**config.mk**
```make
export PLATFORM = ihp-sg13g2
export DESIGN_NAME = m_wb_periphctrl
export DESIGN_NICKNAME = d
export VERILOG_FILES = /design/src/rtl/m_wb_pkg.sv /design/src/rtl/m_wb_watchdog.sv /design/src/rtl/m_wb_periphctrl.sv
export SDC_FILE = /design/constraint.sdc
export NUM_CORES = 1
export LEC_CHECK = 0
export BUFFER_PORTS_ARGS = -buffer_cell sg13g2_buf_1
export CAP_MARGIN = 20
export CORE_MARGIN = 20
export CORE_UTILIZATION = 30
export DETAILED_ROUTE_END_ITERATION = 8
export GPL_TIMING_DRIVEN = 0
export SLEW_MARGIN = 10
export SYNTH_ARGS = -nofsm -noshare
export SYNTH_HDL_FRONTEND = slang
export SYNTH_HIERARCHICAL = 1
export SYNTH_SLANG_ARGS = --single-unit
```
**constraint.sdc**
```tcl
create_clock -name CLK_I -period 1.6 [get_ports CLK_I]
set_clock_uncertainty 0.15 [all_clocks]
set_input_delay 0.16 -clock CLK_I [delete_from_list [all_inputs] [get_ports CLK_I]]
set_output_delay 0.16 -clock CLK_I [all_outputs]
set_load 0.03 [all_outputs]
```
**src/rtl/m_wb_pkg.sv**
```systemverilog
// Shared definitions for the midgetv Wishbone peripheral controller:
// FSM state encoding, error-flag bit positions and the watchdog counter width.
package m_wb_pkg;

    localparam logic [1:0] IDLE = 2'd0;
    localparam logic [1:0] BUSY = 2'd1;
    localparam logic [1:0] DONE = 2'd2;

    localparam int unsigned NERR   = 3;
    localparam int unsigned DECERR = 0;
    localparam int unsigned TMO    = 1;
    localparam int unsigned STRAY  = 2;

    // Enough bits to hold TIMEOUT itself, so the counter can never wrap.
    function automatic int unsigned cnt_width(input int unsigned tmo);
        return $clog2(tmo + 1);
    endfunction

endpackage

```
**src/rtl/m_wb_watchdog.sv**
```systemverilog
// Bus-timeout watchdog: loadable up-counter with a terminal-count flag that
// fires when the counter has reached TIMEOUT-1.
module m_wb_watchdog
    import m_wb_pkg::*;
#(
    parameter int unsigned TIMEOUT = 15
) (
    input  logic CLK_I,
    input  logic nRST_I,
    input  logic clr_i,
    input  logic inc_i,
    output logic tc_o
);

    localparam int unsigned CW = cnt_width(TIMEOUT);

    logic [CW-1:0] cnt_q, cnt_d;

    always_comb begin
        cnt_d = cnt_q;
        if (clr_i) begin
            cnt_d = '0;
        end else if (inc_i) begin
            cnt_d = cnt_q + CW'(1);
        end
    end

    always_ff @(posedge CLK_I or negedge nRST_I) begin
        if (!nRST_I) begin
            cnt_q <= '0;
        end else begin
            cnt_q <= cnt_d;
        end
    end

    assign tc_o = (cnt_q == CW'(TIMEOUT - 1));

endmodule

```
**src/rtl/m_wb_periphctrl.sv**
```systemverilog
// Wishbone peripheral-bus controller: one-hot slave decode, registered strobes,
// read-data capture, timeout watchdog and sticky error flags.
module m_wb_periphctrl
    import m_wb_pkg::*;
#(
    parameter int unsigned NSLV    = 3,
    parameter int unsigned ADRBIT0 = 2,
    parameter int unsigned DWIDTH  = 32,
    parameter int unsigned TIMEOUT = 15
) (
    input  logic                   CLK_I,
    input  logic                   nRST_I,
    input  logic                   STB_I,
    input  logic [31:0]            ADR_I,
    output logic                   ACK_O,
    output logic [DWIDTH-1:0]      DAT_O,
    output logic [NSLV-1:0]        s_STB_O,
    input  logic [NSLV-1:0]        s_ACK_I,
    input  logic [NSLV*DWIDTH-1:0] s_DAT_I,
    input  logic                   errclr,
    output logic [NERR-1:0]        errflags
);

    logic [1:0]        state_q, state_d;
    logic [NSLV-1:0]   stb_q, stb_d;
    logic              ack_q, ack_d;
    logic [DWIDTH-1:0] dat_q, dat_d;
    logic [NERR-1:0]   err_q, err_d;

    logic [NSLV-1:0]   sel;
    logic              sel_onehot;
    logic [DWIDTH-1:0] rd_mux;
    logic              slv_hit;
    logic              wd_clr, wd_inc, wd_tc;
    logic              decerr_set, tmo_set, stray_set;
    logic [NERR-1:0]   err_set;
    logic              unused_adr;

    assign sel        = ADR_I[ADRBIT0 +: NSLV];
    assign sel_onehot = ($countones(sel) == 1);
    assign unused_adr = ^ADR_I;

    assign slv_hit   = |(s_ACK_I & stb_q);
    assign stray_set = |(s_ACK_I & ~stb_q);

    // AND-OR read mux; stb_q is one-hot or zero, so no priority is needed.
    always_comb begin
        rd_mux = '0;
        for (int i = 0; i < int'(NSLV); i++) begin
            rd_mux = rd_mux | ({DWIDTH{stb_q[i]}} & s_DAT_I[i*DWIDTH +: DWIDTH]);
        end
    end

    always_comb begin
        state_d    = state_q;
        stb_d      = stb_q;
        ack_d      = 1'b0;
        dat_d      = dat_q;
        wd_clr     = 1'b0;
        wd_inc     = 1'b0;
        decerr_set = 1'b0;
        tmo_set    = 1'b0;
        case (state_q)
            IDLE: begin
                if (STB_I) begin
                    if (sel_onehot) begin
                        stb_d   = sel;
                        wd_clr  = 1'b1;
                        state_d = BUSY;
                    end else begin
                        ack_d      = 1'b1;
                        dat_d      = '0;
                        decerr_set = 1'b1;
                        state_d    = DONE;
                    end
                end
            end
            BUSY: begin
                wd_inc = 1'b1;
                // A slave ACK in the terminal-count cycle takes precedence.
                if (slv_hit) begin
                    dat_d   = rd_mux;
                    ack_d   = 1'b1;
                    stb_d   = '0;
                    state_d = DONE;
                end else if (wd_tc) begin
                    dat_d   = '0;
                    ack_d   = 1'b1;
                    stb_d   = '0;
                    tmo_set = 1'b1;
                    state_d = DONE;
                end
            end
            DONE: begin
                state_d = IDLE;
            end
            default: begin
                stb_d   = '0;
                state_d = IDLE;
            end
        endcase
    end

    always_comb begin
        err_set         = '0;
        err_set[DECERR] = decerr_set;
        err_set[TMO]    = tmo_set;
        err_set[STRAY]  = stray_set;
        // Set events override a simultaneous clear.
        err_d = (errclr ? '0 : err_q) | err_set;
    end

    always_ff @(posedge CLK_I or negedge nRST_I) begin
        if (!nRST_I) begin
            state_q <= IDLE;
            stb_q   <= '0;
            ack_q   <= 1'b0;
            dat_q   <= '0;
            err_q   <= '0;
        end else begin
            state_q <= state_d;
            stb_q   <= stb_d;
            ack_q   <= ack_d;
            dat_q   <= dat_d;
            err_q   <= err_d;
        end
    end

    m_wb_watchdog #(
        .TIMEOUT (TIMEOUT)
    ) u_watchdog (
        .CLK_I  (CLK_I),
        .nRST_I (nRST_I),
        .clr_i  (wd_clr),
        .inc_i  (wd_inc),
        .tc_o   (wd_tc)
    );

    assign ACK_O    = ack_q;
    assign DAT_O    = dat_q;
    assign s_STB_O  = stb_q;
    assign errflags = err_q;

endmodule

```
==> results of run 1 <==
metrics by stage:
stage                     instances  area, µm²  setup slack [ns]
after floorplan                 246       4330             0.368
after global placement          390       5370           -0.0886
after detailed placement        414       5550            0.0235
after CTS                       428       5730            0.0130
after global routing            428       5740           0.00603
final                           428       5740             0.104
worst max-delay path, cell delays in order (launching register included):
cell and delay (ns):
dfrbpq_1 0.19, buf_2 0.08, buf_1 0.19, nand2_1 0.11, a21o_1 0.16, buf_8 0.09, buf_8 0.07, buf_1 0.14
a21oi_1 0.11, a21o_1 0.09
cell families after synthesis:
| family | Yosys count | share of synthesized area, % |
|---|---|---|
| compound gates | 104 | 26.1 |
| simple gates | 61 | 11.5 |
| flops | 45 | 50.9 |
| buf+inv | 25 | 7.38 |
| xor+xnor | 6 | 2.01 |
| mux | 5 | 2.10 |
power breakdown:
part / internal, mW / switching, mW
registers: 2.23 / 0.161
logic: 0.766 / 1.20
clock network: 0.212 / 0.248
sequential cells by signal, summed over array words and instances, names as in the netlist:
register          flops
DAT_O                32
u_watchdog/cnt_q      4
errflags              3
s_STB_O               3
state_q               2
ACK_O                 1
per-layer routing:
metal	vias up	wire length [µm]
Metal1	1285	-
Metal2	1114	6680
Metal3	30	6130
Metal4	0	88
Metal5	-	0
layout make-up:
type | count | area (µm²) | area share [%]
inverter | 5 | 27.2 | 0.474
buffer | 20 | 292 | 5.09
timing repair buffer | 170 | 1260 | 21.9
clock inverter | 3 | 16.3 | 0.285
clock buffer | 9 | 131 | 2.28
sequential | 45 | 2200 | 38.4
multi-input combinational | 176 | 1810 | 31.6
cells in the final DEF, fill, tap and decap left out:
master           n
and4_1           1
nand2b_1         5
buf_4           11
a21oi_1         33
or2_1            1
nand2_1         35
nand4_1          3
nand3_1          2
nor2_1           6
nand3b_1         2
dfrbpq_1        45
dlygate4sd3_1    2
buf_8            8
a22oi_1         35
buf_2            4
buf_1          174
xor2_1           4
nor2b_1          1
a21oi_2          1
and2_1           5
inv_1            8
o21ai_1          1
xnor2_1          2
a21o_1          34
mux2_1           5
repair_timing:
action	4_1_cts	5_1_grt
hold buffers	2	0
endpoints found under the hold margin	3	0
endpoints found under the setup margin	0	22
gates resized for setup	0	4
path summary, 6_finish.rpt:
path / cells after the start / slack (ns) / endpoint
min in group asynchronous: 2 / 0.14 / u_watchdog/cnt_q[3]
max in group asynchronous: 4 / 0.69 / DAT_O[0]
worst min-delay path: 3 / 0.02 / errflags[2]
worst min register to register: 2 / 0.14 / errflags[1]
worst max register to register: 9 / 0.10 / DAT_O[15]
worst max-delay path: 9 / 0.10 / DAT_O[15]
==> out/results.txt, run 1 <==
Gr usage total -> 6.78%
Post-synthesis sequential area ratio -> 50.9%
CTS root buf -> buf_4
Share of layout cells above drive strength 1 -> 5.61%
Post-Synthesis Cells -> 246
Area of the core -> 0.0140 mm²
Share of the synthesized area in the top cell type -> 50.9%
Most instantiated library cell after synthesis -> dfrbpq_1
Row Count -> 31
Slew Limit Fails -> 0
Synth warn -> 4
CTS Buffer Depth -> 2
Most frequent cells after synthesis -> dfrbpq_1 (45), a22oi_1 (35), nand2_1 (35), a21o_1 (34), a21oi_1 (34)
Tapcells -> 0
Starting density of the core -> 30.9%
CTS tree -> built
Max-fanout violation count -> 0
Vias per inst -> 5.68
IO buf count -> 144
Mean Syn Cell Area -> 17.6 µm²
Ys flop type -> dfrbpq_1
Top Ports -> 174
Routability Congestion -> 0.581
Detailed Place HPWL -> 10.9 mm
Power Total -> 4.83 mW
Period Utilization, post-route -> 93.5%
Worst-path clk slew -> 0.05 ns
Yosys reg bits -> 45
Class of the worst hold path -> primary input to register
GR Util Metal4 -> 0%
Antenna violations before repair -> 0
First DRT Iteration DRCs -> 94
GR peak layer -> Metal2
Status -> finished clean
Fin crit period -> 1.50 ns
Area grow syn2layout -> 32.6%
Antenna Diode Count -> 0
Metal3 Use GR -> 11.6%
Distinct cells, synth -> 23
First-pass detailed-route iteration total -> 4
Vias in the first global route -> 2,706
Routed WL -> 12.9 mm
Hold Fails Final Rpt -> 0
Num Clock Sinks -> 45
Routed via count -> 2,429
Metal2 Track Usage GR -> 16.0%
First-pass GRT wire length -> 19.1 mm
Worst-path maximum fanout -> 8
Die Y -> 160 µm
CTS Buf Count -> 9
Worst r2r src -> s_STB_O[2]
# fillers -> 909
Setup bufs post-CTS -> 0
Worst-Margin Slew -> 0.242 ns
H-tree depth -> 3
CP endpoint kind -> register
Critical Path RT -> 1.56 ns
Pleak -> 539 nW
Critical path origin -> s_STB_O[2]
Area contributors post-synth -> dfrbpq_1 (51%), a21o_1 (10%), a22oi_1 (8.8%)
Layout Utilization -> 41.0%
Setup TNS -> 0 ns
Worst setup SP type -> register
Area leader, netlist -> dfrbpq_1
Antenna viol nets, final -> 0
Slew HR -> 90.3%
Peak supply drop -> 0.00759 V
Clock Latency Late Sink -> 0.23 ns
Routed len/inst -> 30.2 µm
# setup viols final -> 0
GR Overflow Total -> 0
P per Cell Area -> 841 mW/mm²
F_max -> 669 MHz
Max-cap violation count -> 0
Die area -> 0.0256 mm²
Worst hold slack -> 0.0150 ns
DIE WIDTH -> 160 µm
Layout Nets -> 562
Worst setup path category -> register to register
HP Start -> s_ACK_I[1]
Drt drc -> 0
Largest net degree at the start of global routing -> 9
RSZ-0062 raised after global routing -> no
Crit path arrival time -> 1.46 ns
Syn Nets -> 381
Cell Area, Synth -> 0.00433 mm²
Note: power is estimated with default switching activity, not from simulation.
==> inputs of run 2 (changes only) <==
- MAX_ROUTING_LAYER: not set -> Metal4
==> run 2 against run 1 <==
Compared with the run above: wire length up 0.22%; clock power about the same; total power up 0.14%; worst setup slack worse by 0.012 ns; utilization unchanged; highest routed layer unchanged.
==> out/results.txt, run 2 (synthesis results as in run 1) <==
Layout Nets -> 562
Worst-path maximum fanout -> 8
CP Capture Point -> DAT_O[7]
Max-fanout violation count -> 0
CTS root buf -> buf_4
Worst-Margin Slew -> 0.247 ns
Largest net degree at the start of global routing -> 9
H-tree depth -> 3
Period Utilization, post-route -> 94.2%
Critical Path RT -> 1.56 ns
Hold Fails Final Rpt -> 0
Vias in the first global route -> 2,721
DIE WIDTH -> 160 µm
Post-DP Area -> 0.00555 mm²
CTS Buf Count -> 9
Peak supply drop -> 0.00768 V
Slowest cell on the critical path -> buf_1
Row Count -> 31
Number of cells on the worst reg-to-reg path -> 9
CP endpoint kind -> register
F_max -> 663 MHz
First-pass GRT wire length -> 19.1 mm
Crit path arrival time -> 1.47 ns
CP cell instances -> buf_2, buf_1, nand2_1, a21o_1, buf_8, buf_8, buf_1, a21oi_1, a21o_1
CTS tree -> built
RSZ-0062 raised after global routing -> no
Area grow syn2layout -> 32.6%
Routability Congestion -> 0.727
Drt drc -> 0
Status -> finished clean
Die Y -> 160 µm
Routed WL -> 12.9 mm
Detailed Place HPWL -> 10.9 mm
Antenna violations before repair -> 0
Area of the core -> 0.0140 mm²
Die area -> 0.0256 mm²
Critical path origin -> s_STB_O[2]
Cell Count Post-Placement -> 414
First DRT Iteration DRCs -> 95
Worst r2r src -> s_STB_O[2]
Antenna viol nets, final -> 0
Worst-path clk slew -> 0.04 ns
Routed via count -> 2,416
Power Total -> 4.83 mW
Most common cell after layout, fill and taps aside -> buf_1
Gr usage total -> 9.43%
Clock Latency Late Sink -> 0.23 ns
Fin cells -> 428
CP max stage delay -> 0.20 ns
Pleak -> 539 nW
Starting density of the core -> 30.9%
Commonest non-fill, non-tap cells in the layout -> buf_1 (174), dfrbpq_1 (45), a22oi_1 (35), nand2_1 (35), a21o_1 (34)
Setup TNS -> 0 ns
Routed len/inst -> 30.2 µm
Share of layout cells above drive strength 1 -> 5.61%
RR Endpoint -> DAT_O[7]
Class of the worst hold path -> primary input to register
IO buf count -> 144
Fin area -> 0.00574 mm²
P per Cell Area -> 842 mW/mm²
Layout Utilization -> 41.0%
Slew HR -> 90.2%
# setup viols final -> 0
HP Start -> s_ACK_I[1]
Max reg flops -> 32
First-pass detailed-route iteration total -> 4
CTS Buffer Depth -> 2
Tapcells -> 0
Vias per inst -> 5.64
Fin crit period -> 1.51 ns
Place WS -> 0.0235 ns
Num Clock Sinks -> 45
Setup ws final -> 0.0923 ns
Worst hold slack -> 0.0138 ns
GR Overflow Total -> 0
Worst setup SP type -> register
Worst setup path category -> register to register
Max-cap violation count -> 0
Slew Limit Fails -> 0
R2R Setup Slk -> 0.09 ns
Top Ports -> 174
Antenna Diode Count -> 0
run 2: cell counts in the layout (fill, tap and decap cells not counted):
Identical to the previous run, type by type.
run 2: layout make-up:
| type | instances | area, µm² |
|---|---|---|
| sequential | 45 | 2200 |
| buffer | 20 | 292 |
| fill | 909 | 8270 |
| clock buffer | 9 | 131 |
| multi-input combinational | 176 | 1810 |
| timing repair buffer | 170 | 1260 |
| inverter | 5 | 27.2 |
| clock inverter | 3 | 16.3 |
run 2: power breakdown:
group | internal, mW | total [mW] | switching, mW
combinational | 0.766 | 1.98 | 1.21
clock | 0.212 | 0.461 | 0.249
sequential | 2.23 | 2.39 | 0.160
run 2: critical path, delay by kind of cell (launching register included):
family,cells,cell delay (ns)
compound gates,3,0.35
flops,1,0.19
simple gates,1,0.11
buf+inv,5,0.59
run 2: repair_timing:
item | in CTS | in global routing
gates resized for setup | 0 | 4
hold buffers | 2 | 0
setup buffers | 0 | 0
endpoints found under the setup margin | 0 | 22
hold endpoints to repair | 3 | 0
run 2: worst min path at each step:
stage                       end  slack, ns  cells after the start
global placement     state_q[0]       0.13                      1
CTS                 errflags[2]      0.003                      3
detailed placement   state_q[0]       0.13                      1
global route        errflags[2]    0.00007                      3
floorplan           errflags[1]       0.09                      1
finish              errflags[2]       0.01                      3
run 2: per-layer routing:
layer | up-vias | routed length (µm) | track usage (%)
Metal1 | 1284 | - | -
Metal2 | 1106 | 6720 | 16.0
Metal3 | 26 | 6120 | 11.6
Metal4 | 0 | 95 | 0
Metal5 | - | 0 | -
==> inputs of run 3 (changes only) <==
==> constraint.sdc (replaced) <==
create_clock -name CLK_I -period 1.6 [get_ports CLK_I]
set_clock_uncertainty 0.15 [all_clocks]
set_input_delay 0 -clock CLK_I [delete_from_list [all_inputs] [get_ports CLK_I]]
set_output_delay 0 -clock CLK_I [all_outputs]
set_load 0.03 [all_outputs]
==> run 3 against run 2 <==
Compared with the run above: worst setup slack lost 0.020 ns; sequential cell count is the same; global-route usage grew 2.3 points; register-to-register slack is essentially flat; non-clock buffer count grew 105; via count grew 26%; critical endpoint is now state_q[0].
==> out/results.txt, run 3 (synthesis results as in run 1) <==
# setup viols final -> 0
Period Utilization, post-route -> 95.5%
Worst-Margin Slew -> 0.249 ns
Max-fanout violation count -> 0
Starting density of the core -> 30.9%
Row Count -> 31
Hold Fails Final Rpt -> 0
First-pass detailed-route iteration total -> 4
Vias per inst -> 5.71
Tapcells -> 0
Slew Limit Fails -> 0
Setup TNS -> 0 ns
Logic depth of the worst setup path including buffers -> 6
CTS tree -> built
Drt drc -> 0
CP max stage delay -> 0.40 ns
Sequential share of power -> 45.5%
WP buf/inv -> 3
DIE WIDTH -> 160 µm
Setup ws final -> 0.0725 ns
CTS Buf Count -> 9
CTS Buffer Depth -> 2
Detailed Place HPWL -> 10.9 mm
GR Overflow Total -> 0
Most frequent cell on the critical path -> dlygate4sd3_1
Area of the core -> 0.0140 mm²
Worst-path clk slew -> 0.04 ns
Antenna Diode Count -> 0
Area of the multi-input gates -> 0.00181 mm²
Sw power -> 1.71 mW
P per Cell Area -> 708 mW/mm²
Routability Congestion -> 0.727
Routed via count -> 3,042
Clock Latency Late Sink -> 0.23 ns
H-tree depth -> 3
Largest net degree at the start of global routing -> 9
Place WS -> 0.0235 ns
Peak supply drop -> 0.00811 V
CP cell instances -> dlygate4sd3_1, mux2_1, nand3b_1, dlygate4sd3_1, a21oi_1, dlygate4sd3_1
# fillers -> 770
Fin crit period -> 1.53 ns
CTS root buf -> buf_4
Hold depth -> 4
Slew HR -> 90.1%
Area grow syn2layout -> 72.0%
Vias in the first global route -> 3,139
Layout Nets -> 667
Critical path origin -> ADR_I[3]
F_max -> 655 MHz
Routed len/inst -> 30.2 µm
CP endpoint kind -> register
Max-cap violation count -> 0
Number of cells on the worst reg-to-reg path -> 7
Worst r2r src -> s_STB_O[1]
Max reg flops -> 32
Critical Path RT -> 1.56 ns
Status -> finished clean
IO buf count -> 144
Class of the worst hold path -> primary input to register
Register area -> 0.00220 mm²
Worst-path maximum fanout -> 3
Crit path arrival time -> 1.49 ns
Routed WL -> 16.1 mm
RSZ-0062 raised after global routing -> no
Worst setup SP type -> primary input
Die Y -> 160 µm
Sw Ratio -> 32.4%
Antenna viol nets, final -> 0
Comb power frac -> 45.8%
Pleak -> 474 nW
Num Clock Sinks -> 45
Die area -> 0.0256 mm²
HP Start -> ADR_I[4]
Power Internal -> 3.56 mW
Gr usage total -> 11.7%
First-pass GRT wire length -> 23.8 mm
Slowest cell on the critical path -> dlygate4sd3_1
Top delay family on crit path -> buffers and inverters
Worst setup path category -> primary input to register
Most common cell after layout, fill and taps aside -> buf_1
Antenna violations before repair -> 0
First DRT Iteration DRCs -> 181
Share of layout cells above drive strength 1 -> 5.25%
Top Ports -> 174
Clock power frac -> 8.8%
Commonest non-fill, non-tap cells in the layout -> buf_1 (170), dlygate4sd3_1 (106), dfrbpq_1 (45)
-- run 3: changes by cell type in the layout (fill, tap and decap cells not counted) --
cell	change
dlygate4sd3_1	+104
buf_2	+5
buf_1	-4
a21oi_1	+1
a21oi_2	-1
-- run 3: per-stage QoR --
| step | util (%) | power (mW) | cells | area, µm² | hold slack, ns |
|---|---|---|---|---|---|
| after detailed placement | 39.6 | 4.42 | 414 | 5550 | 0.0257 |
| after global routing | 53.2 | 5.56 | 533 | 7450 | 0.0886 |
| after global placement | 38.4 | 4.29 | 390 | 5370 | 0.0235 |
| after floorplan | - | 3.70 | 246 | 4330 | -0.0686 |
| final | 53.2 | 5.27 | 533 | 7450 | 0.0848 |
| after CTS | 52.4 | 5.25 | 527 | 7340 | -0.0735 |
-- run 3: cell type report --
cell class / count / share of cell area (%)
repair buffers: 275 / 39.9
clock buffers: 9 / 1.75
plain buffers: 20 / 3.92
multi-input cells: 176 / 24.2
clock inverters: 3 / 0.219
inverters: 5 / 0.365
flip-flops and latches: 45 / 29.6
-- run 3: power groups by stage --
stage / combinational [mW] / sequential, mW / clock [mW]
final: 2.41 / 2.40 / 0.462
after floorplan: 0.891 / 2.80 / 0
after global placement: 1.89 / 2.40 / 0
after global routing: 2.60 / 2.43 / 0.526
after detailed placement: 2.00 / 2.41 / 0
after CTS: 2.38 / 2.39 / 0.479
-- run 3: routing by layer --
layer / wire length, µm / GRT usage, % / vias up
Metal5: 0 / - / -
Metal4: 841 / 0.424 / 0
Metal3: 6670 / 12.5 / 142
Metal2: 8590 / 22.0 / 1408
Metal1: - / - / 1492
-- run 3: final timing paths --
check	slack [ns]	to
min in group asynchronous	0.33	u_watchdog/cnt_q[3]
setup / recovery	0.07	state_q[0]
setup reg to reg	0.08	DAT_O[3]
hold reg to reg	0.16	DAT_O[19]
hold / removal	0.08	errflags[0]
max in group asynchronous	0.49	DAT_O[0]
-- run 3: what timing repair did --
action                     CTS  global route
setup buffers                0             2
hold buffers               101             5
setup endpoints to repair    0            28
hold endpoints to repair    40             5
gates resized for setup      0             8
-- run 3: worst reg2reg max path, stage delays in order (launching register included) --
cell and delay [ns]:
dfrbpq_1 0.19, buf_4 0.12, buf_1 0.12, buf_2 0.16, a22oi_1 0.08, dlygate4sd3_1 0.41, a21oi_1 0.09, a21o_1 0.09
